<file path="src/rtl/shift_sequencer_pkg.sv">
// Shared definitions for the shift sequencer and the register integration top.
//   seq_state_e : sequencer FSM state encoding
//   MODE_*      : mode-select codes understood by the 8-bit shift register
//   shift_mode  : picks the shift mode code from a direction bit
package shift_sequencer_pkg;

  typedef enum logic [1:0] {
    IDLE  = 2'd0,
    LOAD  = 2'd1,
    SHIFT = 2'd2,
    DONE  = 2'd3
  } seq_state_e;

  localparam logic [1:0] MODE_HOLD = 2'b00;
  localparam logic [1:0] MODE_LOAD = 2'b01;
  localparam logic [1:0] MODE_SHL  = 2'b10;
  localparam logic [1:0] MODE_SHR  = 2'b11;

  function automatic logic [1:0] shift_mode(input logic dir);
    return dir ? MODE_SHR : MODE_SHL;
  endfunction

endpackage

</file>
<file path="src/rtl/shift_seq_cnt.sv">
// Remaining-shift counter for the shift sequencer.
//   clk, rst_n : clock, async active-low reset
//   load_i     : load count_i (clamped to WIDTH)
//   count_i    : requested shift count
//   en_i       : decrement by one (saturates at zero)
//   zero_o     : counter is zero
module shift_seq_cnt #(
  parameter int WIDTH = 8,
  parameter int CNT_W = 4
) (
  input  logic             clk,
  input  logic             rst_n,
  input  logic             load_i,
  input  logic [CNT_W-1:0] count_i,
  input  logic             en_i,
  output logic             zero_o
);

  localparam logic [CNT_W-1:0] MAX_CNT = CNT_W'(WIDTH);

  logic [CNT_W-1:0] cnt_q, cnt_d;

  always_comb begin
    cnt_d = cnt_q;
    if (load_i) begin
      cnt_d = (count_i > MAX_CNT) ? MAX_CNT : count_i;
    end else if (en_i && (cnt_q != '0)) begin
      cnt_d = cnt_q - CNT_W'(1);
    end
  end

  always_ff @(posedge clk or negedge rst_n) begin
    if (!rst_n) cnt_q <= '0;
    else        cnt_q <= cnt_d;
  end

  assign zero_o = (cnt_q == '0);

endmodule

</file>
<file path="src/rtl/shift_sequencer.sv">
// Control stage for the 8-bit parallel-load shift register: accepts a byte
// and shift command, then issues one load cycle and N shift cycles.
//   clk, rst_n           : clock, async active-low reset
//   data_i, count_i      : byte to load, number of shifts (clamped to WIDTH)
//   dir_i, fill_i        : shift direction (1 = right), serial fill bit
//   valid_i / ready_o    : command handshake
//   hold_i               : stall, freezes shifting
//   S_o, data_o          : register mode select and parallel data
//   data_L_o, data_R_o   : MSB fill (right shift) / LSB fill (left shift)
//   busy_o, done_o       : command in progress / one-cycle completion pulse
//
// state | meaning
// IDLE  | ready for a command, register held
// LOAD  | one cycle of parallel load of the captured byte
// SHIFT | shift cycles; hold_i inserts hold cycles without consuming count
// DONE  | one-cycle done pulse, then back to IDLE
module shift_sequencer
  import shift_sequencer_pkg::*;
#(
  parameter int WIDTH = 8,
  parameter int CNT_W = 4
) (
  input  logic             clk,
  input  logic             rst_n,
  input  logic [WIDTH-1:0] data_i,
  input  logic [CNT_W-1:0] count_i,
  input  logic             dir_i,
  input  logic             fill_i,
  input  logic             valid_i,
  output logic             ready_o,
  input  logic             hold_i,
  output logic [1:0]       S_o,
  output logic [WIDTH-1:0] data_o,
  output logic             data_L_o,
  output logic             data_R_o,
  output logic             busy_o,
  output logic             done_o
);

  seq_state_e       state_q, state_d;
  logic [1:0]       s_q, s_d;
  logic [WIDTH-1:0] data_q, data_d;
  logic             dir_q, dir_d;
  logic             fill_q, fill_d;
  logic             data_l_q, data_l_d;
  logic             data_r_q, data_r_d;
  logic             busy_q, busy_d;
  logic             done_q, done_d;
  logic             accept;
  logic             cnt_en;
  logic             cnt_zero;

  // The counter holds shifts still to be issued; it is decremented on the
  // edge that starts each shift cycle, so zero in SHIFT means the last shift
  // is the one currently on S_o.
  shift_seq_cnt #(
    .WIDTH (WIDTH),
    .CNT_W (CNT_W)
  ) u_cnt (
    .clk     (clk),
    .rst_n   (rst_n),
    .load_i  (accept),
    .count_i (count_i),
    .en_i    (cnt_en),
    .zero_o  (cnt_zero)
  );

  always_comb begin
    state_d = state_q;
    s_d     = MODE_HOLD;
    data_d  = data_q;
    dir_d   = dir_q;
    fill_d  = fill_q;
    done_d  = 1'b0;
    accept  = 1'b0;
    cnt_en  = 1'b0;

    case (state_q)
      IDLE: begin
        if (valid_i) begin
          accept  = 1'b1;
          data_d  = data_i;
          dir_d   = dir_i;
          fill_d  = fill_i;
          state_d = LOAD;
          s_d     = MODE_LOAD;
        end
      end
      LOAD: begin
        // hold_i is not looked at here: the first shift always follows LOAD
        if (cnt_zero) begin
          state_d = DONE;
          done_d  = 1'b1;
        end else begin
          state_d = SHIFT;
          s_d     = shift_mode(dir_q);
          cnt_en  = 1'b1;
        end
      end
      SHIFT: begin
        if (cnt_zero) begin
          state_d = DONE;
          done_d  = 1'b1;
        end else if (!hold_i) begin
          s_d    = shift_mode(dir_q);
          cnt_en = 1'b1;
        end
      end
      DONE: begin
        state_d = IDLE;
      end
      default: begin
        state_d = IDLE;
      end
    endcase

    data_l_d = (state_d == SHIFT) &&  dir_q && fill_q;
    data_r_d = (state_d == SHIFT) && !dir_q && fill_q;
    busy_d   = (state_d != IDLE);
  end

  always_ff @(posedge clk or negedge rst_n) begin
    if (!rst_n) begin
      state_q  <= IDLE;
      s_q      <= MODE_HOLD;
      data_q   <= '0;
      dir_q    <= 1'b0;
      fill_q   <= 1'b0;
      data_l_q <= 1'b0;
      data_r_q <= 1'b0;
      busy_q   <= 1'b0;
      done_q   <= 1'b0;
    end else begin
      state_q  <= state_d;
      s_q      <= s_d;
      data_q   <= data_d;
      dir_q    <= dir_d;
      fill_q   <= fill_d;
      data_l_q <= data_l_d;
      data_r_q <= data_r_d;
      busy_q   <= busy_d;
      done_q   <= done_d;
    end
  end

  assign ready_o  = (state_q == IDLE);
  assign S_o      = s_q;
  assign data_o   = data_q;
  assign data_L_o = data_l_q;
  assign data_R_o = data_r_q;
  assign busy_o   = busy_q;
  assign done_o   = done_q;

endmodule
</file>
<file path="config.mk">
export PLATFORM = ihp-sg13g2
export DESIGN_NAME = shift_sequencer
export DESIGN_NICKNAME = d
export VERILOG_FILES = /design/src/rtl/shift_sequencer_pkg.sv /design/src/rtl/shift_seq_cnt.sv /design/src/rtl/shift_sequencer.sv
export SDC_FILE = /design/constraint.sdc
export NUM_CORES = 1
export LEC_CHECK = 0
export BUFFER_PORTS_ARGS = -buffer_cell sg13g2_buf_2
export CAP_MARGIN = 5
export CORE_MARGIN = 18
export CORE_UTILIZATION = 25
export DETAILED_ROUTE_END_ITERATION = 12
export PLACE_DENSITY = 0.5
export RECOVER_POWER = 25
export REMOVE_ABC_BUFFERS = 1
export SYNTH_ARGS = -nofsm -noshare
export SYNTH_HDL_FRONTEND = slang
export SYNTH_SLANG_ARGS = --single-unit
export TNS_END_PERCENT = 1
</file>
<file path="constraint.sdc">
create_clock -name clk -period 0.8 [get_ports clk]
set_input_delay 0.16 -clock clk [delete_from_list [all_inputs] [get_ports clk]]
set_output_delay 0.16 -clock clk [all_outputs]
set_load 0.02 [all_outputs]
</file>
==> metrics.txt, run 1 <==
fin nets 147; H-Tree Depth 2; Port Buffers 32; cell family with most CP delay simple AND/OR/NAND/NOR gates; Pwr Total 4400 uW; Slowest-stage cell, CP dfrbpq_1; CP Class flip-flop to flip-flop; Hold Path Class input port to flip-flop; Comb pwr share 0.348; wire per inst between 20 and 25 um; Sw Share 0.268; worst skew pair latency roughly 0.19 ns; Cells after Synth 76; CTS Buffer Depth 2; setup ws final -0.00502 ns; Synth Cell Area roughly 0.0017 mm2; Fin Hold WS roughly 0.14 ns; worst path required time between 0.8 and 0.9 ns; Net Switching about 1200 uW; Hold-fix buffers, CTS 0; Starting Density 0.259; n_diodes 0; kind of end point of the critical path flip-flop; Data arrival, critical path between 0.8 and 0.9 ns; CP bufs+invs 1; Netlist cell types 22; gpl congestion between 0.4 and 0.5; P_leak 0.278 uW; Final setup viols 1; Clock Sinks 22; Worst Clk Skew 0.00858 ns; routing usage on Metal2 0.0820; CTS tree built; final worst-path cycle share 1.01; DRT antenna net count 0; Synth Register Bits 22; register area 0.00108 mm2; die area around 0.014 mm2; Hold Violations, Final 0; pins over their fanout limit 0; Peak VDD IR 0.0111 V; Rows 21; clock power share 0.109; Vias/cell around 5.5; total track usage 0.0332; core area 0.00648 mm2; final core occ 0.338; Remaining DRCs 0; busiest layer in global routing Metal2; largest net degree at the start of global routing 9; Routed WL ~3.2 mm; Critical Path Start Type flip-flop; sequential-to-total area share from yosys stat 0.642; Slew headroom 0.907; area grow syn2layout 30.5%; max-slew violation count 0; WL Metal2 about 1.7 mm; RSZ-0062 raised after global routing yes; Metal3 GRT Util 0.0542; most frequent cells in the layout 34 x buf_2, 20 x dfrbpq_1, 12 x buf_1; number of max-cap violations 0; most common cell after layout, fill and taps aside buf_2; Starting DRT DRC Count 65; fin crit period 0.805 ns; # fillers roughly 430; worst slew pin tran between 0.2 and 0.25 ns; Metal4 wire length 3 um; Detail Route Metal3 WL 1.51 mm; hpwl dp roughly 2.5 mm; ratio of cells with drive above 1 in the final layout 0.388; Metal4 Use GR 0; Post-Syn Area per Cell roughly 22 um2; Fmax 1.24 GHz; total number of vias 706; area of the multi-input gates 559 um2; Clk pin slew, worst setup/hold paths approximately 0.050 ns; CP Max Fanout 3; initial antenna violation count 0; crit path cell chain nor4_2 > buf_1 > nor2_1 > a21o_1; root buf cell buf_4; total global routing overflow 0; die height about 120 um; Reg power frac 0.544; Top Ports 33; drt first pass iters 3; Internal Power ~3200 uW; failing checks setup timing; Pwr Density about 2000 mW/mm2; die width ~120 um; synth warn 1; Crit path largest cell delay about 0.2 ns; Num CTS Buffers 5; number of tapcells 0; status complete, but fails checks; first-pass GRT wire length 4.88 mm; number of global-route vias before repair between 700 and 800
## timing repair
| item | 4_1_cts | 5_1_grt |
|---|---|---|
| pin swaps | 2 | 3 |
| endpoints found under the setup margin | 14 | 20 |
| setup buffers | 1 | 2 |
| gates resized for setup | 7 | 3 |
## worst register-to-register path, stage by stage (launching register included)
cell	delay, ns
dfrbpq_1	0.20
nor4_2	0.18
buf_1	0.13
nor2_1	0.05
a21o_1	0.12
## layout make-up
| cell class | count | area share |
|---|---|---|
| clock inverter | 2 | 0.00497 |
| sequential | 22 | 0.494 |
| inverter | 4 | 0.0108 |
| multi-input combinational | 48 | 0.255 |
| timing repair buffer | 48 | 0.202 |
| clock buffer | 5 | 0.0331 |
## cell usage after synthesis
| cell type | count | area share |
|---|---|---|
| or2_1 | 1 | 0.0054 |
| and2_1 | 1 | 0.0054 |
| dfrbpq_1 | 22 | 0.64 |
| a221oi_1 | 1 | 0.0086 |
| nand2_1 | 5 | 0.022 |
| nor2_2 | 1 | 0.0065 |
| a22oi_1 | 3 | 0.019 |
| nor3_1 | 2 | 0.011 |
| xnor2_1 | 1 | 0.0086 |
| a21o_1 | 2 | 0.015 |
| inv_1 | 4 | 0.013 |
| mux2_1 | 10 | 0.11 |
| a21oi_1 | 3 | 0.016 |
| nor4_2 | 1 | 0.013 |
| nand3b_1 | 1 | 0.0076 |
| nor2b_1 | 3 | 0.016 |
| nand3_1 | 1 | 0.0054 |
| nor2_1 | 6 | 0.026 |
| nand2_2 | 1 | 0.0065 |
| o21ai_1 | 3 | 0.016 |
| nand2b_1 | 2 | 0.011 |
| buf_4 | 2 | 0.017 |
## state kept, by name, summed over array words and instances, names as in the netlist, 2 cells and up
name and flops:
state_q 2, data_o 8, S_o 2, u_cnt.cnt_q 4
## cell families after synthesis
family | share of synthesized area
compound gates | 0.0756
xor+xnor | 0.00865
buf+inv | 0.0303
flops | 0.642
mux | 0.108
simple gates | 0.135
## power groups by stage
stage	Combinational (uW)	Clock, uW	Sequential [uW]
3_3_place_gp	1410	0	2390
2_1_floorplan	646	0	2560
4_1_cts	1520	493	2400
5_1_grt	1670	541	2430
3_5_place_dp	1410	0	2400
6_report	1530	478	2390
## per-layer routing
metal,part of all wire,vias up
Metal1,-,383
Metal2,0.53,321
Metal3,0.47,2
Metal4,0.00093,0
Metal5,0,-
## path summary, 6_finish.rpt
path | start | end | slack, ns | cells after the start
max | u_cnt.cnt_q[3] | S_o[0] | -0.005 | 4
min | count_i[2] | u_cnt.cnt_q[2] | 0.14 | 3
max reg2reg | u_cnt.cnt_q[3] | S_o[0] | -0.005 | 4
min reg2reg | dir_q | data_R_o | 0.29 | 1
max in group asynchronous | rst_n | busy_o | 0.23 | 2
min in group asynchronous | rst_n | data_o[3] | 0.27 | 1
## stage by stage
| stage | instances | instance area [um2] | setup TNS (ns) | setup slack [ns] |
|---|---|---|---|---|
| CTS | 127 | 2180 | -0.00134 | -0.00134 |
| floorplan | 74 | 1650 | -0.384 | -0.0476 |
| global route | 129 | 2190 | -0.425 | -0.0600 |
| finish | 129 | 2190 | -0.00502 | -0.00502 |
| global placement | 119 | 2050 | -0.0747 | -0.0246 |
| detailed placement | 119 | 2050 | -0.0705 | -0.0275 |
No activity file was read; power rests on OpenSTA's default activity.
==> run 2: changes to the inputs <==
--- a/config.mk
+++ b/config.mk
@@ -12,7 +12,6 @@
 export DETAILED_ROUTE_END_ITERATION = 12
 export PLACE_DENSITY = 0.5
 export RECOVER_POWER = 25
-export REMOVE_ABC_BUFFERS = 1
 export SYNTH_ARGS = -nofsm -noshare
 export SYNTH_HDL_FRONTEND = slang
 export SYNTH_SLANG_ARGS = --single-unit
==> run 2 against run 1 <==
Compared with the run above:
- critical endpoint is now ready_o
- the run still ends with setup timing unresolved
- design area is 1.8% higher
- combinational power grew 4%
- global-route usage about the same
- sequential power about the same
- highest routed layer unchanged
- wire length decreased by 3.3%
==> metrics.txt, run 2 (synthesis results as in run 1) <==
Slew headroom 0.913; Starting Density 0.259; number of tapcells 0; CTS Buffer Depth 2; most numerous cell on the critical path buf_2; Num CTS Buffers 5; CP Max Fanout 4; fin nets 148; Clk pin slew, worst setup/hold paths approximately 0.04 ns; final core occ 0.344; Crit path largest cell delay ~0.2 ns; wire per inst 23.8 um; Data arrival, critical path between 0.6 and 0.7 ns; CP Class flip-flop to primary output; largest net degree at the start of global routing 9; Critical path origin state_q[0]; R2R setup slack -0.02 ns; crit path cell chain nor2_2 > buf_2 > buf_2 > buf_8; core area between 0.006 and 0.007 mm2; Rows 21; hpwl dp approximately 2.5 mm; pins over their fanout limit 0; Port Buffers 32; fin crit period ~0.84 ns; gpl congestion about 0.46; number of global-route vias before repair around 800; Vias/cell around 5.2; Crit. path cell count 4; max-slew violation count 0; total global routing overflow 0; Starting DRT DRC Count 20; # fillers 425; Slowest-stage cell, CP dfrbpq_2; status complete, but fails checks; failing checks setup timing; Clock Sinks 22; Hold Path Class input port to flip-flop; R2R Path Start state_q[1]; drt first pass iters 3; total track usage 0.0334; kind of end point of the critical path primary output; Remaining DRCs 0; Worst Clk Skew around 0.0045 ns; register area 0.00108 mm2; Routed WL 3.12 mm; Worst Setup EP ready_o; Largest register FFs 8; Top Ports 33; die area 0.0139 mm2; die height 118 um; Register-to-Register Path Depth 5; worst slew pin tran around 0.22 ns; ratio of cells with drive above 1 in the final layout 0.405; most frequent cells in the layout 35 x buf_2, 20 x dfrbpq_1, 12 x buf_1; most common cell after layout, fill and taps aside buf_2; Pwr Density between 2000 and 2500 mW/mm2; FF-to-FF End u_cnt.cnt_q[3]; worst skew pair latency roughly 0.19 ns; DRT antenna net count 0; first-pass GRT wire length 4.99 mm; H-Tree Depth 2; CTS tree built; cell family with most CP delay buffers and inverters; P_leak approximately 0.28 uW; CP bufs+invs 3; Hold Violations, Final 0; number of max-cap violations 0; syn_nets 94; area grow syn2layout 32.9%; final worst-path cycle share 1.05; area of the multi-input gates 568 um2; Fmax between 1 and 1.5 GHz; setup ws final -0.0409 ns; total number of vias a little under 700; Critical Path Start Type flip-flop; RSZ-0062 raised after global routing yes; pre-CTS WS -0.0113 ns; Peak VDD IR 0.00771 V; Final setup viols 4; die width around 120 um; initial antenna violation count 0; root buf cell buf_4; n_diodes 0; worst path required time roughly 0.64 ns
## run 2: routing by layer
metal | vias to the layer above | routed length, um | part of all wire | track usage
Metal5 | - | 0 | 0 | 0
Metal4 | 0 | 4 | 0.0013 | 0
Metal1 | 389 | - | - | -
Metal3 | 2 | 1530 | 0.49 | 0.0614
Metal2 | 296 | 1580 | 0.51 | 0.0731
## run 2: layout make-up
class,count,area share
Clock buffer,6,0.0358
Clock inverter,2,0.00488
Inverter,4,0.00976
Multi-Input combinational cell,48,0.255
Sequential cell,22,0.485
Timing Repair Buffer,49,0.210
## run 2: power breakdown
| part | total, uW | switching, uW | internal (uW) |
|---|---|---|---|
| logic | 1590 | 763 | 826 |
| clock network | 497 | 245 | 252 |
| registers | 2380 | 165 | 2210 |
## run 2: what timing repair did
item,4_1_cts,5_1_grt
gates resized for setup,5,5
hold endpoints to repair,0,0
endpoints found under the setup margin,5,18
pin swaps,1,2
setup buffers,2,1
gates cloned,0,0
hold buffers,0,0
## run 2: worst min path at each step
stage,slack (ns),to,cells after the start,start
after floorplan,0.25,data_R_o,1,dir_q
after global placement,0.26,data_R_o,1,dir_q
after detailed placement,0.26,data_R_o,1,dir_q
after CTS,0.13,dir_q,3,dir_i
after global routing,0.13,u_cnt.cnt_q[2],3,count_i[2]
final,0.14,dir_q,3,dir_i
## run 2: worst min-delay path: cells and delay by family
kind | cells | cell delay, ns
AO/OA/AOI/OAI | 1 | 0.05
buffers and inverters | 1 | 0.06
AND/OR/NAND/NOR | 1 | 0.03
## run 2: through the flow
stage | setup TNS, ns | area, um2 | std cells | hold WS (ns) | power [uW]
5_1_grt | -0.563 | 2230 | 131 | 0.133 | 4740
3_3_place_gp | -0.0000846 | 2070 | 120 | 0.260 | 3830
4_1_cts | -0.137 | 2200 | 130 | 0.134 | 4450
2_1_floorplan | 0 | 1690 | 76 | 0.247 | 3270
6_report | -0.101 | 2230 | 131 | 0.142 | 4460
3_5_place_dp | -0.0207 | 2070 | 120 | 0.259 | 3840
==> run 3: changes to the inputs <==
--- a/config.mk
+++ b/config.mk
@@ -10,7 +10,7 @@
 export CORE_MARGIN = 18
 export CORE_UTILIZATION = 25
 export DETAILED_ROUTE_END_ITERATION = 12
-export PLACE_DENSITY = 0.5
+export PLACE_DENSITY = 0.48
 export RECOVER_POWER = 25
 export SYNTH_ARGS = -nofsm -noshare
 export SYNTH_HDL_FRONTEND = slang
==> constraint.sdc (replaced) <==
create_clock -name clk -period 0.9 [get_ports clk]
set_input_delay 0.18 -clock clk [delete_from_list [all_inputs] [get_ports clk]]
set_output_delay 0.18 -clock clk [all_outputs]
set_load 0.02 [all_outputs]
==> run 3 against run 2 <==
Compared with the run above:
- the flow now finishes without violations
- clock power is 16% lower
- combinational power is 23% lower
- non-clock buffer count is 7 lower
- hold slack better by 0.015 ns
- die area unchanged
- first-iteration DRC count grew to 3.5 times the previous value
- power fell by 16%
- flip-flop and latch count did not move
- core utilization decreased by 1.8 points
- via count rose by 0.15%
==> metrics.txt, run 3 (synthesis results as in run 1) <==
Hold-fix buffers, CTS 0; fin crit period about 0.83 ns; worst slew pin tran ~0.21 ns; R2R setup slack 0.07 ns; Starting DRT DRC Count 70; Data arrival, critical path about 0.89 ns; Vias/cell 5.59; max-slew violation count 0; status complete, no violations; Hold Path Class input port to flip-flop; area grow syn2layout 26.1%; FF-to-FF End u_cnt.cnt_q[2]; ratio of cells with drive above 1 in the final layout 0.374; worst path required time between 0.9 and 1 ns; fin cells approximately 120; Register-to-Register Path Depth 4; Rows 21; Slew headroom 0.914; Critical path origin state_q[0]; Pwr Density between 1500 and 2000 mW/mm2; dpl cell area between 0.002 and 0.0025 mm2; initial antenna violation count 0; root buf cell buf_4; Clock Sinks 22; CP Max Fanout 4; kind of end point of the critical path flip-flop; RSZ-0062 raised after global routing no; CTS tree built; Fmax approximately 1.2 GHz; number of max-cap violations 0; Clk pin slew, worst setup/hold paths roughly 0.040 ns; Final setup viols 0; Critical Path Start Type flip-flop; post-route cell area roughly 0.0021 mm2; DRT antenna net count 0; Post-CTS Setup Inserts 0; most frequent cells in the layout 33 x buf_2, 21 x dfrbpq_1, 10 x mux2_1; Top Ports 33; Worst Setup EP u_cnt.cnt_q[2]; die area roughly 0.014 mm2; Hold Violations, Final 0; Starting Density 0.259; total number of vias around 690; die width between 100 and 150 um; pins over their fanout limit 0; hpwl dp approximately 2.6 mm; syn_nets 94; wire per inst between 20 and 30 um; total track usage 0.0342; Worst Clk Skew between 0.003 and 0.004 ns; Routed WL approximately 3.2 mm; largest net degree at the start of global routing 9; n_diodes 0; R2R Path Start state_q[0]; drt first pass iters 4; worst skew pair latency ~0.19 ns; fin nets between 100 and 150; CP Class flip-flop to flip-flop; number of tapcells 0; Port Buffers 32; Peak VDD IR 0.00852 V; Remaining DRCs 0; Fin Hold WS around 0.16 ns; number of global-route vias before repair between 700 and 800; H-Tree Depth 2; # fillers 446; CTS Buffer Depth 2; die height about 120 um; final worst-path cycle share 0.922; first-pass GRT wire length roughly 5.0 mm; Num CTS Buffers 5; gpl congestion ~0.47; hold path start dir_i; setup_tns 0 ns; core area about 0.0065 mm2; total global routing overflow 0; P_leak around 0.28 uW; Cells after DPL around 120; most common cell after layout, fill and taps aside buf_2; Largest register FFs 8
## run 3: changes by cell type in the layout (fill, tap and decap cells not counted), sizes merged
cell  change
buf       -8
## run 3: cell type report
cell class | count | area (um2) | area share
multi-input cells | 48 | 559 | 0.264
flip-flops and latches | 22 | 1080 | 0.510
repair buffers | 42 | 372 | 0.176
clock inverters | 2 | 10.9 | 0.00515
inverters | 4 | 21.8 | 0.0103
clock buffers | 5 | 72.6 | 0.0343
## run 3: worst min-delay path by stage
stage                to  cells after the start
6_report          dir_q                      3
5_1_grt           dir_q                      3
4_1_cts           dir_q                      3
3_5_place_dp   data_R_o                      1
3_3_place_gp   data_R_o                      1
2_1_floorplan  data_R_o                      1
## run 3: timing repair
item / in CTS / in global routing
setup endpoints to repair: 0 / 14
hold endpoints to repair: 0 / 0
gates resized for setup: 0 / 7
## run 3: metrics by stage
stage	setup WS, ns	util	power, uW
final	0.0701	0.327	3770
after global routing	0.00578	0.327	4000
after CTS	0.0143	0.324	3770
after detailed placement	0.0352	0.311	3340
after global placement	0.0201	0.311	3330
after floorplan	0.0598	-	2880
## run 3: power by group
| part | switching [uW] | internal, uW |
|---|---|---|
| Sequential | 162 | 1960 |
| Combinational | 636 | 591 |
| Clock | 205 | 211 |
| Total | 1000 | 2770 |
## run 3: layer usage
metal / up-vias / GRT usage / wire length, um
Metal2: 312 / 0.0779 / 1560
Metal4: 0 / 0 / 18
Metal5: - / 0 / 0
Metal1: 372 / - / -
Metal3: 4 / 0.0609 / 1640
## run 3: worst max-delay path, stage by stage (launching register included)
cell and delay [ns]:
dfrbpq_2 0.21, nor2_1 0.12, a21o_1 0.18, nand3_1 0.10, a22oi_1 0.09
